**config.mk**
```make
export PLATFORM = ihp-sg13g2
export DESIGN_NAME = player_mover
export DESIGN_NICKNAME = d
export VERILOG_FILES = /design/src/rtl/player_mover.sv
export SDC_FILE = /design/constraint.sdc
export NUM_CORES = 1
export LEC_CHECK = 0
export ABC_AREA = 1
export BUFFER_PORTS_ARGS = -buffer_cell sg13g2_buf_2
export CAP_MARGIN = 20
export CORE_MARGIN = 24
export CORE_UTILIZATION = 45
export CTS_BUF_LIST = sg13g2_buf_4
export DETAILED_ROUTE_END_ITERATION = 10
export SLEW_MARGIN = 0
export SYNTH_ARGS = -nofsm -noshare
export SYNTH_HDL_FRONTEND = slang
export SYNTH_SLANG_ARGS = --single-unit
```
**constraint.sdc**
```tcl
create_clock -name clock -period 2.6 [get_ports clock]
set_input_delay 0.13 -clock clock [delete_from_list [all_inputs] [get_ports clock]]
set_output_delay 0.13 -clock clock [all_outputs]
set_load 0.005 [all_outputs]
```
**src/rtl/player_mover.sv**
```systemverilog
// Player pose owner: rate-limited turn/step updates, with each translation checked against
// the map over a req/ack grid port. Define WALL_SLIDE_EN to let blocked diagonals slide along one axis.
module player_mover #(
  parameter int X_W        = 15,
  parameter int Y_W        = 14,
  parameter int A_W        = 8,
  parameter int D_W        = 8,
  parameter int CELL_SHIFT = 9,
  parameter int CELL_W     = 3,
  parameter int TURN_STEP  = 10,
  parameter int TICK_W     = 20,
  parameter int INIT_X     = 1536,
  parameter int INIT_Y     = 1536,
  parameter int INIT_ANGLE = 0
) (
  input  logic                    clock,
  input  logic                    reset,
  input  logic                    start,
  output logic                    done,
  output logic                    busy,
  input  logic                    turn_right,
  input  logic                    turn_left,
  input  logic                    move_forward,
  input  logic                    move_backward,
  input  logic [D_W-1:0]          dir_x,
  input  logic [D_W-1:0]          dir_y,
  output logic [X_W-1:0]          pos_x,
  output logic [Y_W-1:0]          pos_y,
  output logic [A_W-1:0]          angle,
  output logic                    grid_req,
  output logic [X_W-CELL_SHIFT-1:0] grid_x,
  output logic [Y_W-CELL_SHIFT-1:0] grid_y,
  input  logic                    grid_ack,
  input  logic [CELL_W-1:0]       grid_cell
);

  localparam int GX_W = X_W - CELL_SHIFT;
  localparam int GY_W = Y_W - CELL_SHIFT;

  typedef enum logic [2:0] {
    IDLE,
    PREDICT,
    Q_XY,
`ifdef WALL_SLIDE_EN
    Q_X,
    Q_Y,
`endif
    COMMIT,
    DONE
  } state_e;

  state_e              state_q, state_d;
  logic [TICK_W-1:0]   tick_q;
  logic [X_W-1:0]      posX_q, xPred_q;
  logic [Y_W-1:0]      posY_q, yPred_q;
  logic [A_W-1:0]      angle_q, angleNext_q;
  logic                commitX_q, commitY_q;
  logic                done_q, busy_q, gridReq_q;
  logic [GX_W-1:0]     gridX_q, gridX_d, xPredCell;
  logic [GY_W-1:0]     gridY_q, gridY_d, yPredCell;
`ifdef WALL_SLIDE_EN
  logic                xIn_q, yIn_q, diag_q;
  logic                diagC;
`endif

  logic signed [X_W:0] dxExt, xCurExt, xSum;
  logic signed [Y_W:0] dyExt, yCurExt, ySum;
  logic                fwd, bwd, moveReq, xInC, yInC;
  logic [A_W-1:0]      angleTurn;
  logic                accepted, cellFree, queryNext;

`ifdef WALL_SLIDE_EN
  // After a blocked diagonal, try the x axis first, then y; out-of-bounds axes are skipped.
  function automatic state_e slideStart(input logic xIn, input logic yIn, input logic diag);
    if (diag && xIn) return Q_X;
    if (diag && yIn) return Q_Y;
    return COMMIT;
  endfunction
`endif

  assign fwd     = move_forward && !move_backward;
  assign bwd     = move_backward && !move_forward;
  assign moveReq = fwd || bwd;

  assign dxExt   = {{(X_W + 1 - D_W){dir_x[D_W-1]}}, dir_x};
  assign dyExt   = {{(Y_W + 1 - D_W){dir_y[D_W-1]}}, dir_y};
  assign xCurExt = {1'b0, posX_q};
  assign yCurExt = {1'b0, posY_q};

  // Any true result beyond [0, 2^W) lands with the sign bit set in W+1 bits.
  always_comb begin
    xSum = xCurExt;
    ySum = yCurExt;
    if (fwd) begin
      xSum = xCurExt + dxExt;
      ySum = yCurExt + dyExt;
    end else if (bwd) begin
      xSum = xCurExt - dxExt;
      ySum = yCurExt - dyExt;
    end
  end

  assign xInC = !xSum[X_W];
  assign yInC = !ySum[Y_W];
`ifdef WALL_SLIDE_EN
  assign diagC = moveReq && (dir_x != '0) && (dir_y != '0);
`endif

  always_comb begin
    angleTurn = angle_q;
    if (turn_right && !turn_left)
      angleTurn = angle_q + A_W'(TURN_STEP);
    else if (turn_left && !turn_right)
      angleTurn = angle_q - A_W'(TURN_STEP);
  end

  assign accepted = gridReq_q && grid_ack;
  assign cellFree = (grid_cell == '0);

  always_comb begin
    state_d = state_q;
    case (state_q)
      IDLE:    if (start && (tick_q == '0)) state_d = PREDICT;
      PREDICT: begin
        if (!moveReq)
          state_d = COMMIT;
        else if (xInC && yInC)
          state_d = Q_XY;
        else begin
`ifdef WALL_SLIDE_EN
          state_d = slideStart(xInC, yInC, diagC);
`else
          state_d = COMMIT;
`endif
        end
      end
      Q_XY: begin
        if (accepted) begin
          if (cellFree)
            state_d = COMMIT;
          else begin
`ifdef WALL_SLIDE_EN
            state_d = slideStart(xIn_q, yIn_q, diag_q);
`else
            state_d = COMMIT;
`endif
          end
        end
      end
`ifdef WALL_SLIDE_EN
      Q_X: if (accepted) state_d = (cellFree || !yIn_q) ? COMMIT : Q_Y;
      Q_Y: if (accepted) state_d = COMMIT;
`endif
      COMMIT:  state_d = DONE;
      DONE:    state_d = IDLE;
      default: state_d = IDLE;
    endcase
  end

  // Query cells come from the live sum while predicting, from the stored prediction afterwards.
  assign xPredCell = (state_q == PREDICT) ? xSum[X_W-1:CELL_SHIFT] : xPred_q[X_W-1:CELL_SHIFT];
  assign yPredCell = (state_q == PREDICT) ? ySum[Y_W-1:CELL_SHIFT] : yPred_q[Y_W-1:CELL_SHIFT];

  always_comb begin
    gridX_d = posX_q[X_W-1:CELL_SHIFT];
    gridY_d = posY_q[Y_W-1:CELL_SHIFT];
    case (state_d)
      Q_XY: begin
        gridX_d = xPredCell;
        gridY_d = yPredCell;
      end
`ifdef WALL_SLIDE_EN
      Q_X:     gridX_d = xPredCell;
      Q_Y:     gridY_d = yPredCell;
`endif
      default: ;
    endcase
  end

`ifdef WALL_SLIDE_EN
  assign queryNext = (state_d == Q_XY) || (state_d == Q_X) || (state_d == Q_Y);
`else
  assign queryNext = (state_d == Q_XY);
`endif

  // An answered request always drops for a cycle, so a follow-up query shows a fresh rising edge.
  always_ff @(posedge clock or negedge reset) begin
    if (!reset) begin
      state_q     <= IDLE;
      tick_q      <= '0;
      posX_q      <= X_W'(INIT_X);
      posY_q      <= Y_W'(INIT_Y);
      angle_q     <= A_W'(INIT_ANGLE);
      xPred_q     <= X_W'(INIT_X);
      yPred_q     <= Y_W'(INIT_Y);
      angleNext_q <= A_W'(INIT_ANGLE);
      commitX_q   <= 1'b0;
      commitY_q   <= 1'b0;
      done_q      <= 1'b0;
      busy_q      <= 1'b0;
      gridReq_q   <= 1'b0;
      gridX_q     <= GX_W'(INIT_X >> CELL_SHIFT);
      gridY_q     <= GY_W'(INIT_Y >> CELL_SHIFT);
`ifdef WALL_SLIDE_EN
      xIn_q       <= 1'b0;
      yIn_q       <= 1'b0;
      diag_q      <= 1'b0;
`endif
    end else begin
      tick_q    <= tick_q + TICK_W'(1);
      state_q   <= state_d;
      gridX_q   <= gridX_d;
      gridY_q   <= gridY_d;
      gridReq_q <= queryNext && !accepted;
      busy_q    <= (state_d != IDLE);
      done_q    <= (state_d == DONE);
      case (state_q)
        PREDICT: begin
          xPred_q     <= xSum[X_W-1:0];
          yPred_q     <= ySum[Y_W-1:0];
          angleNext_q <= angleTurn;
          commitX_q   <= 1'b0;
          commitY_q   <= 1'b0;
`ifdef WALL_SLIDE_EN
          xIn_q       <= xInC;
          yIn_q       <= yInC;
          diag_q      <= diagC;
`endif
        end
        Q_XY: begin
          if (accepted && cellFree) begin
            commitX_q <= 1'b1;
            commitY_q <= 1'b1;
          end
        end
`ifdef WALL_SLIDE_EN
        Q_X: if (accepted && cellFree) commitX_q <= 1'b1;
        Q_Y: if (accepted && cellFree) commitY_q <= 1'b1;
`endif
        COMMIT: begin
          angle_q <= angleNext_q;
          if (commitX_q) posX_q <= xPred_q;
          if (commitY_q) posY_q <= yPred_q;
        end
        default: ;
      endcase
    end
  end

  assign done     = done_q;
  assign busy     = busy_q;
  assign pos_x    = posX_q;
  assign pos_y    = posY_q;
  assign angle    = angle_q;
  assign grid_req = gridReq_q;
  assign grid_x   = gridX_q;
  assign grid_y   = gridY_q;

endmodule

```
# Word level (Yosys, flattened, before mapping)
# Index checks and enable logic that the tools add are counted.
# totals
elab_cells	68
memories	0
mem_bits_ro	0
ramBits	0
ff_bits	112
inputBits	27
latch_bits	0
# classes
bitwise_logic	0
shifts	0
reduce_logical	24
mul	0
n_lt_le_gt_ge	0
n_eq_ne	6
addsub	7
div_mod_pow	0
muxes	17
# ops
operator	n
$mux 16	2
$mux 15	2
$add 20x1->20 const B	1
$logic_not 20->1	1
$add 16x8->16	1
$mux 8	2
$sub 16x8->16	1
$add 15x8->15	1
$sub 15x8->15	1
$mux 6	2
$pmux 3 s4	1
$mux 5	2
$eq 3x2->1 const B	3
$logic_and 1x1->1	9
$add 8x4->8 const B	1
$sub 8x4->8 const B	1
$logic_not 1->1	7
$logic_not 3->1	2
$mux 3	2
$reduce_and 2->1	2
$eq 3x1->1 const B	1
$eq 3x3->1 const B	1
$mux 1	3
$reduce_bool 3->1	1
other kinds (4)	4

# Longest topological paths before layout
# Gate-level depths: netlist of the first run.
# logic_depth
depth_word	11
mapped_depth	29
depth_no_buf	28

# Least setup slack after synthesis of the first run
# Ideal clock, no wire load.
# synth_timing
path_type	flip-flop to flip-flop
from	reg posX_q[1], in the netlist pos_x[1]
to	reg gridY_q[3], in the netlist grid_y[3]
n_path_buf	2
setup_ns	0.118
t_arrival_ns	1.921
path_slack_ns	0.561
path_stages_with_launch	26
cell_sequence	dfrbpq_1 buf_8 xor2_1 nand2_2 nand2_2 nand2_2 nand2_2 nand2_2 nand2_2 nand2_2 nand2_2 nand2_2 nand3_1 nand4_1 nand2_1 nand2_2 o21ai_1 nand3_1 nand3_1 a21oi_2 nor2_2 nand2_2 nand2_2 buf_4 nand3_1 nand2_2
# synth_between
elab_chain_cells	10
# synth_rtl
item	line	rtl
start: declaration	54	logic [X_W-1:0] posX_q, xPred_q;
start signal: assignment	191	posX_q <= X_W'(INIT_X);
start signal: assignment	242	if (commitX_q) posX_q <= xPred_q;
$sub 16x8->16	98	xSum = xCurExt - dxExt;
$mux 16	97	end else if (bwd) begin
$mux 16 *	94	if (fwd) begin
$logic_not 1->1 *	103	assign xInC = !xSum[X_W];
$logic_and 1x1->1 *	127	else if (xInC && yInC)
$mux 1 *	127	
$mux 1 *	125	if (!moveReq)
$pmux 3 s4 *	122	case (state_q)
$eq 3x2->1 *	167	case (state_d)
$mux 5 *	167	
named net gridY_d[3]	60	logic [GY_W-1:0] gridY_q, gridY_d, yPredCell;
end signal: assignment	203	gridY_q <= GY_W'(INIT_Y >> CELL_SHIFT);
end signal: assignment	213	gridY_q <= gridY_d;
end: declaration	60	
# Mark *: on every way through the listed nets, which the timed path passes. The rest lies on a longest branch.
# A chain may end at the register's enable or synchronous reset.

# Worst setup path after layout of the first run
# layout_timing
from	reg posX_q[1], in the netlist pos_x[1]
to	reg gridX_q[5], in the netlist grid_x[5]
# layout_between
elab_chain_cells	10
# layout_rtl
item	line	rtl
$sub 16x8->16	98	
$mux 16	97	
$mux 16 *	94	
$logic_not 1->1	103	
$logic_and 1x1->1	127	
$mux 1	127	
$mux 1	125	
$pmux 3 s4	122	
$eq 3x2->1	167	
$mux 6 *	167	
named net gridX_d[5]	59	logic [GX_W-1:0] gridX_q, gridX_d, xPredCell;
end signal: assignment	202	gridX_q <= GX_W'(INIT_X >> CELL_SHIFT);
end signal: assignment	212	gridX_q <= gridX_d;
end: declaration	59	
# Marks and branches as above.

==> results.cfg, run 1 <==
[status]
status = finished with violations
violations = max-fanout violations

[finish]
drive_gt1_frac = 0.1476
syn_to_final_growth_pct = 9.201
final_area_um2 = 13590
nets = 1058
antennaDiodeCount = 0

[critical_path]
required_ns = 2.79
crit_arrival_ns = 2.55
path_max_fanout = 8
cp-end-kind = register
crit_type = register to register
crit_path_start_kind = register

[timing]
finalSetupViolations = 0
layout_min_cycle_time_ns = 2.358
finalCritPeriodShare = 0.9071
relSlewSlack = 0.8921
worst_pin_slew_ns = 0.2705
finalHoldViolations = 0
finalMaxSlewViolations = 0
final.setup_skew_ns = 0.01249
drv_fanout = 1
fmax_ghz = 0.4240

[detailed_routing]
viasPerCell = 5.878
first_pass_iters = 4
wl_per_cell_um = 23.58
postRouteAntennaNets = 0
routed_wl_um = 24290
vias = 6054
drt_iter0_markers = 230
drcViolationCount = 0

[pwr]
switching_share = 0.2901
power.density_nw_per_um2 = 422.1
p_total_uw = 5736
seq_power_share = 0.578
clkPwrFrac = 0.105
ir_drop_mv = 5.550
switchingPower_uw = 1664
leakage_uw = 0.8845
intPower_uw = 4071
pwr-share-comb = 0.317

[die]
taps = 0
start_util = 0.4609
core-area_um2 = 26990
die-area_um2 = 45920
fp.dieH_um = 214.3
num_rows = 43
dieWidth_um = 214.3
ios = 78

[yosys]
netlist-cell-type-count = 30
syn-cell-area_um2 = 12440
synth-seq-cells = 111
synth.avg_cell_area_um2 = 13.73
netlist_instances = 906
syn-num-nets = 933
ys_seq_area_frac = 0.4370
yosys_warnings = 1
ys.flop_type = dfrbpq_1

[place]
place_hpwl_um = 19120
numPortBuffers = 77
place_area_um2 = 13220
place.gp.congestion = 0.4849

[global_routing]
grt_overflow = 0
track_usage = 0.07206
grt_pass1_wl_um = 38400
grt_pass1_vias = 6228
grt_max_degree = 17
antenna_found_initial = 0

[cts]
h-tree-depth = 4
numCtsBuffers = 17
clk_latency_ns = 0.31
cts_tree = built
cts-root-buf = buf_4
ctsLongestPathBuffers = 2
path_clk_slew_ns = 0.05
clock-sinks = 111

[flow_run]
maxCapViolations = 0

[min_path]
min_path_type = input pin to register
[cells by family after synthesis]
logic type / after synthesis / share of synthesized area
compound gates: 173 / 0.1350
xor+xnor: 59 / 0.06883
buf+inv: 163 / 0.08385
flops: 111 / 0.4370
mux: 5 / 0.007291
simple gates: 395 / 0.2680
[synthesized netlist by cell type (all sizes together) (5+ instances only)]
| master | count | share of area |
|---|---|---|
| nand2 | 186 | 0.12 |
| nand3 | 77 | 0.056 |
| nand2b | 17 | 0.012 |
| nand4 | 6 | 0.0052 |
| xor2 | 14 | 0.016 |
| a22oi | 19 | 0.017 |
| inv | 118 | 0.052 |
| nor2 | 74 | 0.043 |
| a221oi | 10 | 0.012 |
| xnor2 | 45 | 0.052 |
| nor2b | 12 | 0.0090 |
| mux2 | 5 | 0.0073 |
| buf | 45 | 0.032 |
| o21ai | 75 | 0.055 |
| nor4 | 7 | 0.0061 |
| nor3 | 10 | 0.0079 |
| a21oi | 66 | 0.049 |
| dfrbpq | 111 | 0.44 |
[what timing repair did]
action                                  CTS  global route
hold buffers                              2             2
setup buffers                             0             6
endpoints found under the setup margin    0             8
hold endpoints to repair                  4             1
resized for setup                         0             3
[worst max-delay path, cell delays in order (launching register included)]
cell and delay [ns]:
dfrbpq_1 0.26, xor2_1 0.21, nand2_2 0.08, nand2_2 0.05, nand2_2 0.06, nand2_2 0.04
nand2_2 0.06, nand2_2 0.04, nand2_2 0.05, nand2_2 0.04, nand2_2 0.07, nand3_1 0.06
nand4_1 0.13, nand2_1 0.08, nand2_2 0.05, o21ai_1 0.14, nand3_1 0.15, nand2_1 0.07
nand2_1 0.06, nand3_1 0.06, nor2_2 0.04, nand2_2 0.05, nand2_2 0.10, nand2_2 0.07
buf_4 0.14, nand2_1 0.06, nand2_1 0.04
[area by class of cell]
class                      count  area, um2
clock buffer                  17      246.8
clock inverter                 1      5.443
fill                        1664      13410
inverter                     118      642.3
multi-input combinational    632       5962
sequential                   111       5440
timing repair buffer         151       1292
[sequential cells by signal, summed over array words and instances, names as in the netlist]
signal and flops:
done 1, angleNext_q 8, xPred_q 15, state_q 2, busy 1, yPred_q 14
pos_x 15, pos_y 14, angle 8, grid_req 1, grid_x 6, grid_y 5
tick_q 20, commitY_q 1
[stage by stage]
stage | instances | hold slack (ns) | TNS [ns] | worst slack (ns) | utilization
6_report | 1030 | 0.1362 | 0 | 0.2415 | 0.5034
3_3_place_gp | 1002 | 0.2505 | 0 | 0.2191 | 0.4896
4_1_cts | 1022 | 0.01170 | 0 | 0.1387 | 0.5002
5_1_grt | 1030 | 0.1202 | -0.02582 | -0.02308 | 0.5034
2_1_floorplan | 906 | 0.2018 | 0 | 0.5610 | -
3_5_place_dp | 1002 | 0.2594 | 0 | 0.1642 | 0.4896
[cells in the final DEF, fill, tap and decap left out, drive strengths merged]
cell         netlist  layout
nand2            186     186
buf               45     164
inv              118     119
dfrbpq           111     111
nand3             77      77
o21ai             75      75
nor2              74      74
a21oi             66      66
xnor2             45      45
a22oi             19      19
nand2b            17      17
xor2              14      14
nor2b             12      12
a221oi            10      10
nor3              10      10
nor4               7       7
nand4              6       6
mux2               5       5
dlygate4sd3        0       4
a21o               3       3
nand3b             3       3
and2               2       2
and3               1       1
[power groups by stage]
stage / clock (uW) / sequential (uW) / combinational [uW]
detailed placement: 0 / 3360 / 1790
global route: 681 / 3370 / 2070
finish: 603 / 3320 / 1820
global placement: 0 / 3350 / 1790
floorplan: 0 / 3280 / 1310
CTS: 622 / 3320 / 1810
[metal layers]
| metal | routed length, um | GRT usage | up-vias | part of all wire |
|---|---|---|---|---|
| Metal1 | - | - | 3276 | - |
| Metal2 | 12440 | 0.1662 | 2700 | 0.51 |
| Metal3 | 11280 | 0.1260 | 74 | 0.46 |
| Metal4 | 517 | 0 | 4 | 0.021 |
| Metal5 | 57 | 0 | - | 0.0023 |
[final timing paths]
| path | startpoint | end | slack, ns | depth (start not counted) |
|---|---|---|---|---|
| worst min-delay path | dir_y[0] | yPred_q[0] | 0.14 | 5 |
| worst min register to register | tick_q[0] | tick_q[0] | 0.28 | 1 |
| worst max register to register | pos_x[1] | grid_x[5] | 0.24 | 26 |
| worst max-delay path | pos_x[1] | grid_x[5] | 0.24 | 26 |
| min in group asynchronous | reset | tick_q[10] | 0.38 | 2 |
| max in group asynchronous | reset | tick_q[3] | 1.45 | 5 |
Power figures use the tool's default switching activity.
==> inputs of run 2 (changes only) <==
Settings changed: PLACE_DENSITY from default to 0.7.
==> run 2 against run 1 <==
  * The flow still finishes with violations (max-fanout violations)
  * Core utilization increased by 0.11 points
  * Register-to-register slack about the same
  * Total power increased by 0.32%
  * Global-route usage decreased by 0.12 points
  * Sequential cell count unchanged
  * Final cell count increased by 0.49%
  * Cell area increased by 0.23%
  * Maximum frequency increased by 0.26%
  * Critical endpoint unchanged
  * First-iteration DRC count increased by 38%
  * Via count increased by 1.3%
  * Non-clock buffer count increased by 5
  * Clock power about the same
==> results.cfg, run 2 (synthesis results as in run 1) <==
[timing]
drv_fanout = 1
finalMaxSlewViolations = 0
finalSetupViolations = 0
finalCritPeriodShare = 0.9047
layout_min_cycle_time_ns = 2.352
hold_slack_ns = 0.06068
fmax_ghz = 0.4251
final.setup_skew_ns = 0.01434
finalHoldViolations = 0
worst_pin_slew_ns = 0.3309
relSlewSlack = 0.8680

[global_routing]
grt_pass1_vias = 6130
grtUsagemetal2 = 0.1697
grt_pass1_wl_um = 37890
grt_max_degree = 17
grt_overflow = 0
track_usage = 0.07089
busiest_layer = Metal2
metal3_usage = 0.1190
antenna_found_initial = 0
metal4_usage = 0

[die]
start_util = 0.4609
ios = 78
die-area_um2 = 45920
dieWidth_um = 214.3
core-area_um2 = 26990
num_rows = 43
fp.dieH_um = 214.3
taps = 0

[status]
status = finished with violations
violations = max-fanout violations

[finish]
nFillCells = 1634
mostFrequentLayoutCells = nand2_1, inv_1, dfrbpq_1
largest_reg_flops = 20
nets = 1063
antennaDiodeCount = 0
syn_to_final_growth_pct = 9.449
fin_util = 0.5045
drive_gt1_frac = 0.1478
layout_commonest_cell = nand2_1
largest_register = tick_q
final_area_um2 = 13620

[detailed_routing]
vias = 6130
metal3_wirelength_um = 11120
routed_wl_um = 24100
route.layer.metal2.wl_um = 12210
dr_wl_metal4_um = 761
wl_per_cell_um = 23.28
first_pass_iters = 4
drt_iter0_markers = 318
postRouteAntennaNets = 0
drcViolationCount = 0
viasPerCell = 5.923

[critical_path]
crit_type = register to register
crit_path_start_kind = register
cp-end-kind = register
crit_arrival_ns = 2.55
path_max_fanout = 8
required_ns = 2.80
rrSetupSlack_ns = 0.25

[cts]
clock-sinks = 111
numCtsBuffers = 17
path_clk_slew_ns = 0.05
cts_tree = built
ctsLongestPathBuffers = 2
h-tree-depth = 4
clk_latency_ns = 0.31
cts-root-buf = buf_4

[pwr]
leakage_uw = 0.8884
ir_drop_mv = 7.345
power.density_nw_per_um2 = 422.5

[place]
numPortBuffers = 77
place_hpwl_um = 18850
place.gp.congestion = 0.4969
place_area_um2 = 13200

[min_path]
min_path_type = input pin to async pin

[flow_run]
maxCapViolations = 0
-- run 2: cell count changes in the layout (fill, tap and decap cells not counted), sizes merged --
| cell | delta |
|---|---|
| buf | +6 |
| dlygate4sd3 | -1 |
-- run 2: final timing paths --
check | start | to | depth (start not counted)
setup / recovery | pos_y[1] | grid_x[5] | 27
hold / removal | reset | tick_q[15] | 1
setup reg to reg | pos_y[1] | grid_x[5] | 27
hold reg to reg | tick_q[0] | tick_q[0] | 1
max in group asynchronous | reset | pos_y[3] | 4
min in group clock | dir_y[0] | yPred_q[0] | 5
-- run 2: report_power, final --
group	internal, uW	switching [uW]	total, uW
Combinational	754	1080	1830
Sequential	3080	242	3320
Clock	241	359	600
Total	4080	1680	5750
-- run 2: cell type report --
type | instances | area [um2] | area share
clock buffer | 17 | 246.8 | 0.01812
timing repair buffer | 156 | 1314 | 0.09646
clock inverter | 1 | 5.443 | 0.0003997
multi-input combinational | 632 | 5966 | 0.4380
sequential | 111 | 5445 | 0.3998
inverter | 118 | 642.3 | 0.04716
-- run 2: repair_timing --
action / in CTS / in global routing
gates resized for setup: 0 / 7
hold buffers: 1 / 2
endpoints found under the setup margin: 0 / 12
endpoints found under the hold margin: 1 / 1
setup buffers: 0 / 14
-- run 2: per-layer routing --
metal	share of wire	vias up
Metal1	-	3279
Metal2	0.51	2708
Metal3	0.46	141
Metal4	0.032	2
Metal5	0.00037	-
-- run 2: critical path: stages (launching register included) --
cell and delay, ns:
dfrbpq_2 0.22, xor2_1 0.19, nand2b_1 0.09, o21ai_1 0.08, nand2_2 0.10, nand2_1 0.05, nand2_2 0.06, nand2_1 0.05
nand2_2 0.06, nand3_1 0.06, nand3_1 0.11, nand2_1 0.08, nand3_1 0.09, nand2_2 0.06, nand3_1 0.07, nand2_1 0.08
nand2_1 0.06, nand2_1 0.04, nand2_1 0.05, nand2_1 0.04, nand3_1 0.09, nor2_2 0.07, nand2_2 0.08, nand2_2 0.06
nand2_2 0.09, buf_4 0.13, nand2_1 0.04, nand2_1 0.05
-- run 2: through the flow --
step | TNS [ns] | setup WS [ns] | power (uW) | std cells
after floorplan | 0 | 0.5610 | 4587 | 906
after detailed placement | 0 | 0.1522 | 5154 | 1000
after global routing | -0.2216 | -0.03868 | 6123 | 1035
after CTS | 0 | 0.1205 | 5757 | 1019
after global placement | 0 | 0.2360 | 5126 | 1000
final | 0 | 0.2478 | 5755 | 1035
==> inputs of run 3 (changes only) <==
Settings changed: CORE_MARGIN 24 to default.
Clock period 2.6 ns to 2.75 ns, I/O delays scaled along.
==> run 3 against run 2 <==
  * The flow still finishes with violations (max-fanout violations)
  * First-iteration DRC count shrank 12%
  * Worst hold slack lost 0.023 ns
  * Clock power shrank 5.3%
  * Count of clock-buffer cells in the layout is the same
  * Non-clock buffer count shrank 14
  * Final cell count shrank 1.4%
  * Critical path type unchanged
  * Largest cell class unchanged
  * Highest routed layer is now Metal4
==> results.cfg, run 3 (synthesis results as in run 1) <==
[status]
status = finished with violations
violations = max-fanout violations

[die]
start_util = 0.4623
core-area_um2 = 26920
num_rows = 43
taps = 0
ios = 78
dieWidth_um = 201.3
fp.dieH_um = 201.3
die-area_um2 = 40520

[cts]
cts_tree = built
cts-root-buf = buf_4
h-tree-depth = 4
clk_latency_ns = 0.31
numCtsBuffers = 17
path_clk_slew_ns = 0.06
clock-sinks = 111
ctsLongestPathBuffers = 2

[pwr]
ir_drop_mv = 10.85
power.density_nw_per_um2 = 399.3
leakage_uw = 0.8891

[timing]
final.setup_skew_ns = 0.01330
finalHoldViolations = 0
finalCritPeriodShare = 0.8958
layout_min_cycle_time_ns = 2.464
worst_slack_ns = 0.2865
finalSetupViolations = 0
worst_pin_slew_ns = 0.3559
relSlewSlack = 0.8581
fmax_ghz = 0.4059
setup_tns_ns = 0
finalMaxSlewViolations = 0
drv_fanout = 1

[finish]
drive_gt1_frac = 0.1440
layout_commonest_cell = nand2_1
final_area_um2 = 13500
syn_to_final_growth_pct = 8.486
nets = 1049
largest_register = tick_q
mostFrequentLayoutCells = nand2_1, inv_1, dfrbpq_1
antennaDiodeCount = 0
largest_reg_flops = 20

[critical_path]
rrSetupSlack_ns = 0.29
slowest_delay_ns = 0.24
crit_type = register to register
crit_arrival_ns = 2.65
required_ns = 2.93
cp_common_cell = nand2_1
slowest_stage = dfrbpq_1
crit_path_start_kind = register
cp-end-kind = register
ff2ff_path_depth = 26
r2r_start = pos_y[1]
path_max_fanout = 7
rr_endpoint = grid_x[0]

[min_path]
hold_end = commitY_q
worstHoldStart = grid_cell[0]
min_path_type = input pin to register
holdPathStages = 3

[detailed_routing]
postRouteAntennaNets = 0
routed_wl_um = 23460
drt_iter0_markers = 280
metal3_wirelength_um = 10590
vias = 6047
drcViolationCount = 0
first_pass_iters = 7
route.layer.metal2.wl_um = 12170
viasPerCell = 5.923
wl_per_cell_um = 22.98
dr_wl_metal4_um = 695

[place]
place.gp.congestion = 0.5055
placement.setup.worst_slack_ns = 0.2733
numPortBuffers = 77
place_area_um2 = 13190
place_hpwl_um = 18370

[global_routing]
antenna_found_initial = 0
grt_pass1_vias = 6097
grt_max_degree = 17
grt_pass1_wl_um = 37790
track_usage = 0.07991
grt_overflow = 0

[flow_run]
maxCapViolations = 0
==> run 3: changes by cell type in the layout (fill, tap and decap cells not counted), sizes merged <==
cell / change
buf: -14
==> run 3: timing repair <==
item,CTS,global route
gates resized for setup,0,1
hold endpoints to repair,1,2
endpoints found under the setup margin,0,8
setup buffers,0,1
hold buffers,1,2
==> run 3: area by class of cell <==
| cell class | count | area, um2 |
|---|---|---|
| clock buffers | 17 | 246.8 |
| flip-flops and latches | 111 | 5438 |
| multi-input cells | 632 | 5962 |
| clock inverters | 1 | 5.443 |
| repair buffers | 142 | 1205 |
| inverters | 118 | 642.3 |
| fillers | 1625 | 13420 |
==> run 3: critical path, delay by kind of cell (launching register included) <==
kind,cells,cell delay [ns]
flops,1,0.24
compound gates,1,0.08
simple gates,23,1.65
buf+inv,1,0.19
xor+xnor,1,0.22
==> run 3: worst max path at each step <==
stage                        start        end  slack [ns]  cells after the start
after global placement    pos_y[1]  grid_x[5]        0.34                     27
after detailed placement  pos_y[1]  grid_x[5]        0.27                     27
final                     pos_y[1]  grid_x[0]        0.29                     26
after floorplan           pos_x[1]  grid_y[3]        0.71                     25
after global routing      pos_y[1]  grid_x[0]       -0.01                     26
after CTS                 pos_y[1]  grid_x[5]        0.25                     27
==> run 3: stage by stage <==
step           total power (uW)    util  cells  hold slack [ns]
3_5_place_dp               4851  0.4899    999           0.2597
3_3_place_gp               4825  0.4899    999           0.2506
6_report                   5390  0.5015   1021          0.03764
2_1_floorplan              4337       -    906           0.2093
5_1_grt                    5750  0.5015   1021         0.002267
4_1_cts                    5424  0.4998   1018          0.01465
==> run 3: routing by layer <==
layer,global-route usage,up-vias,part of all wire
Metal5,0,-,0
Metal4,0,0,0.030
Metal3,0.1326,106,0.45
Metal2,0.1928,2683,0.52
Metal1,-,3258,-
==> run 3: report_power, final <==
part / switching [uW] / internal, uW / total, uW
clock: 340 / 228 / 568
sequential: 229 / 2910 / 3140
combinational: 988 / 695 / 1680
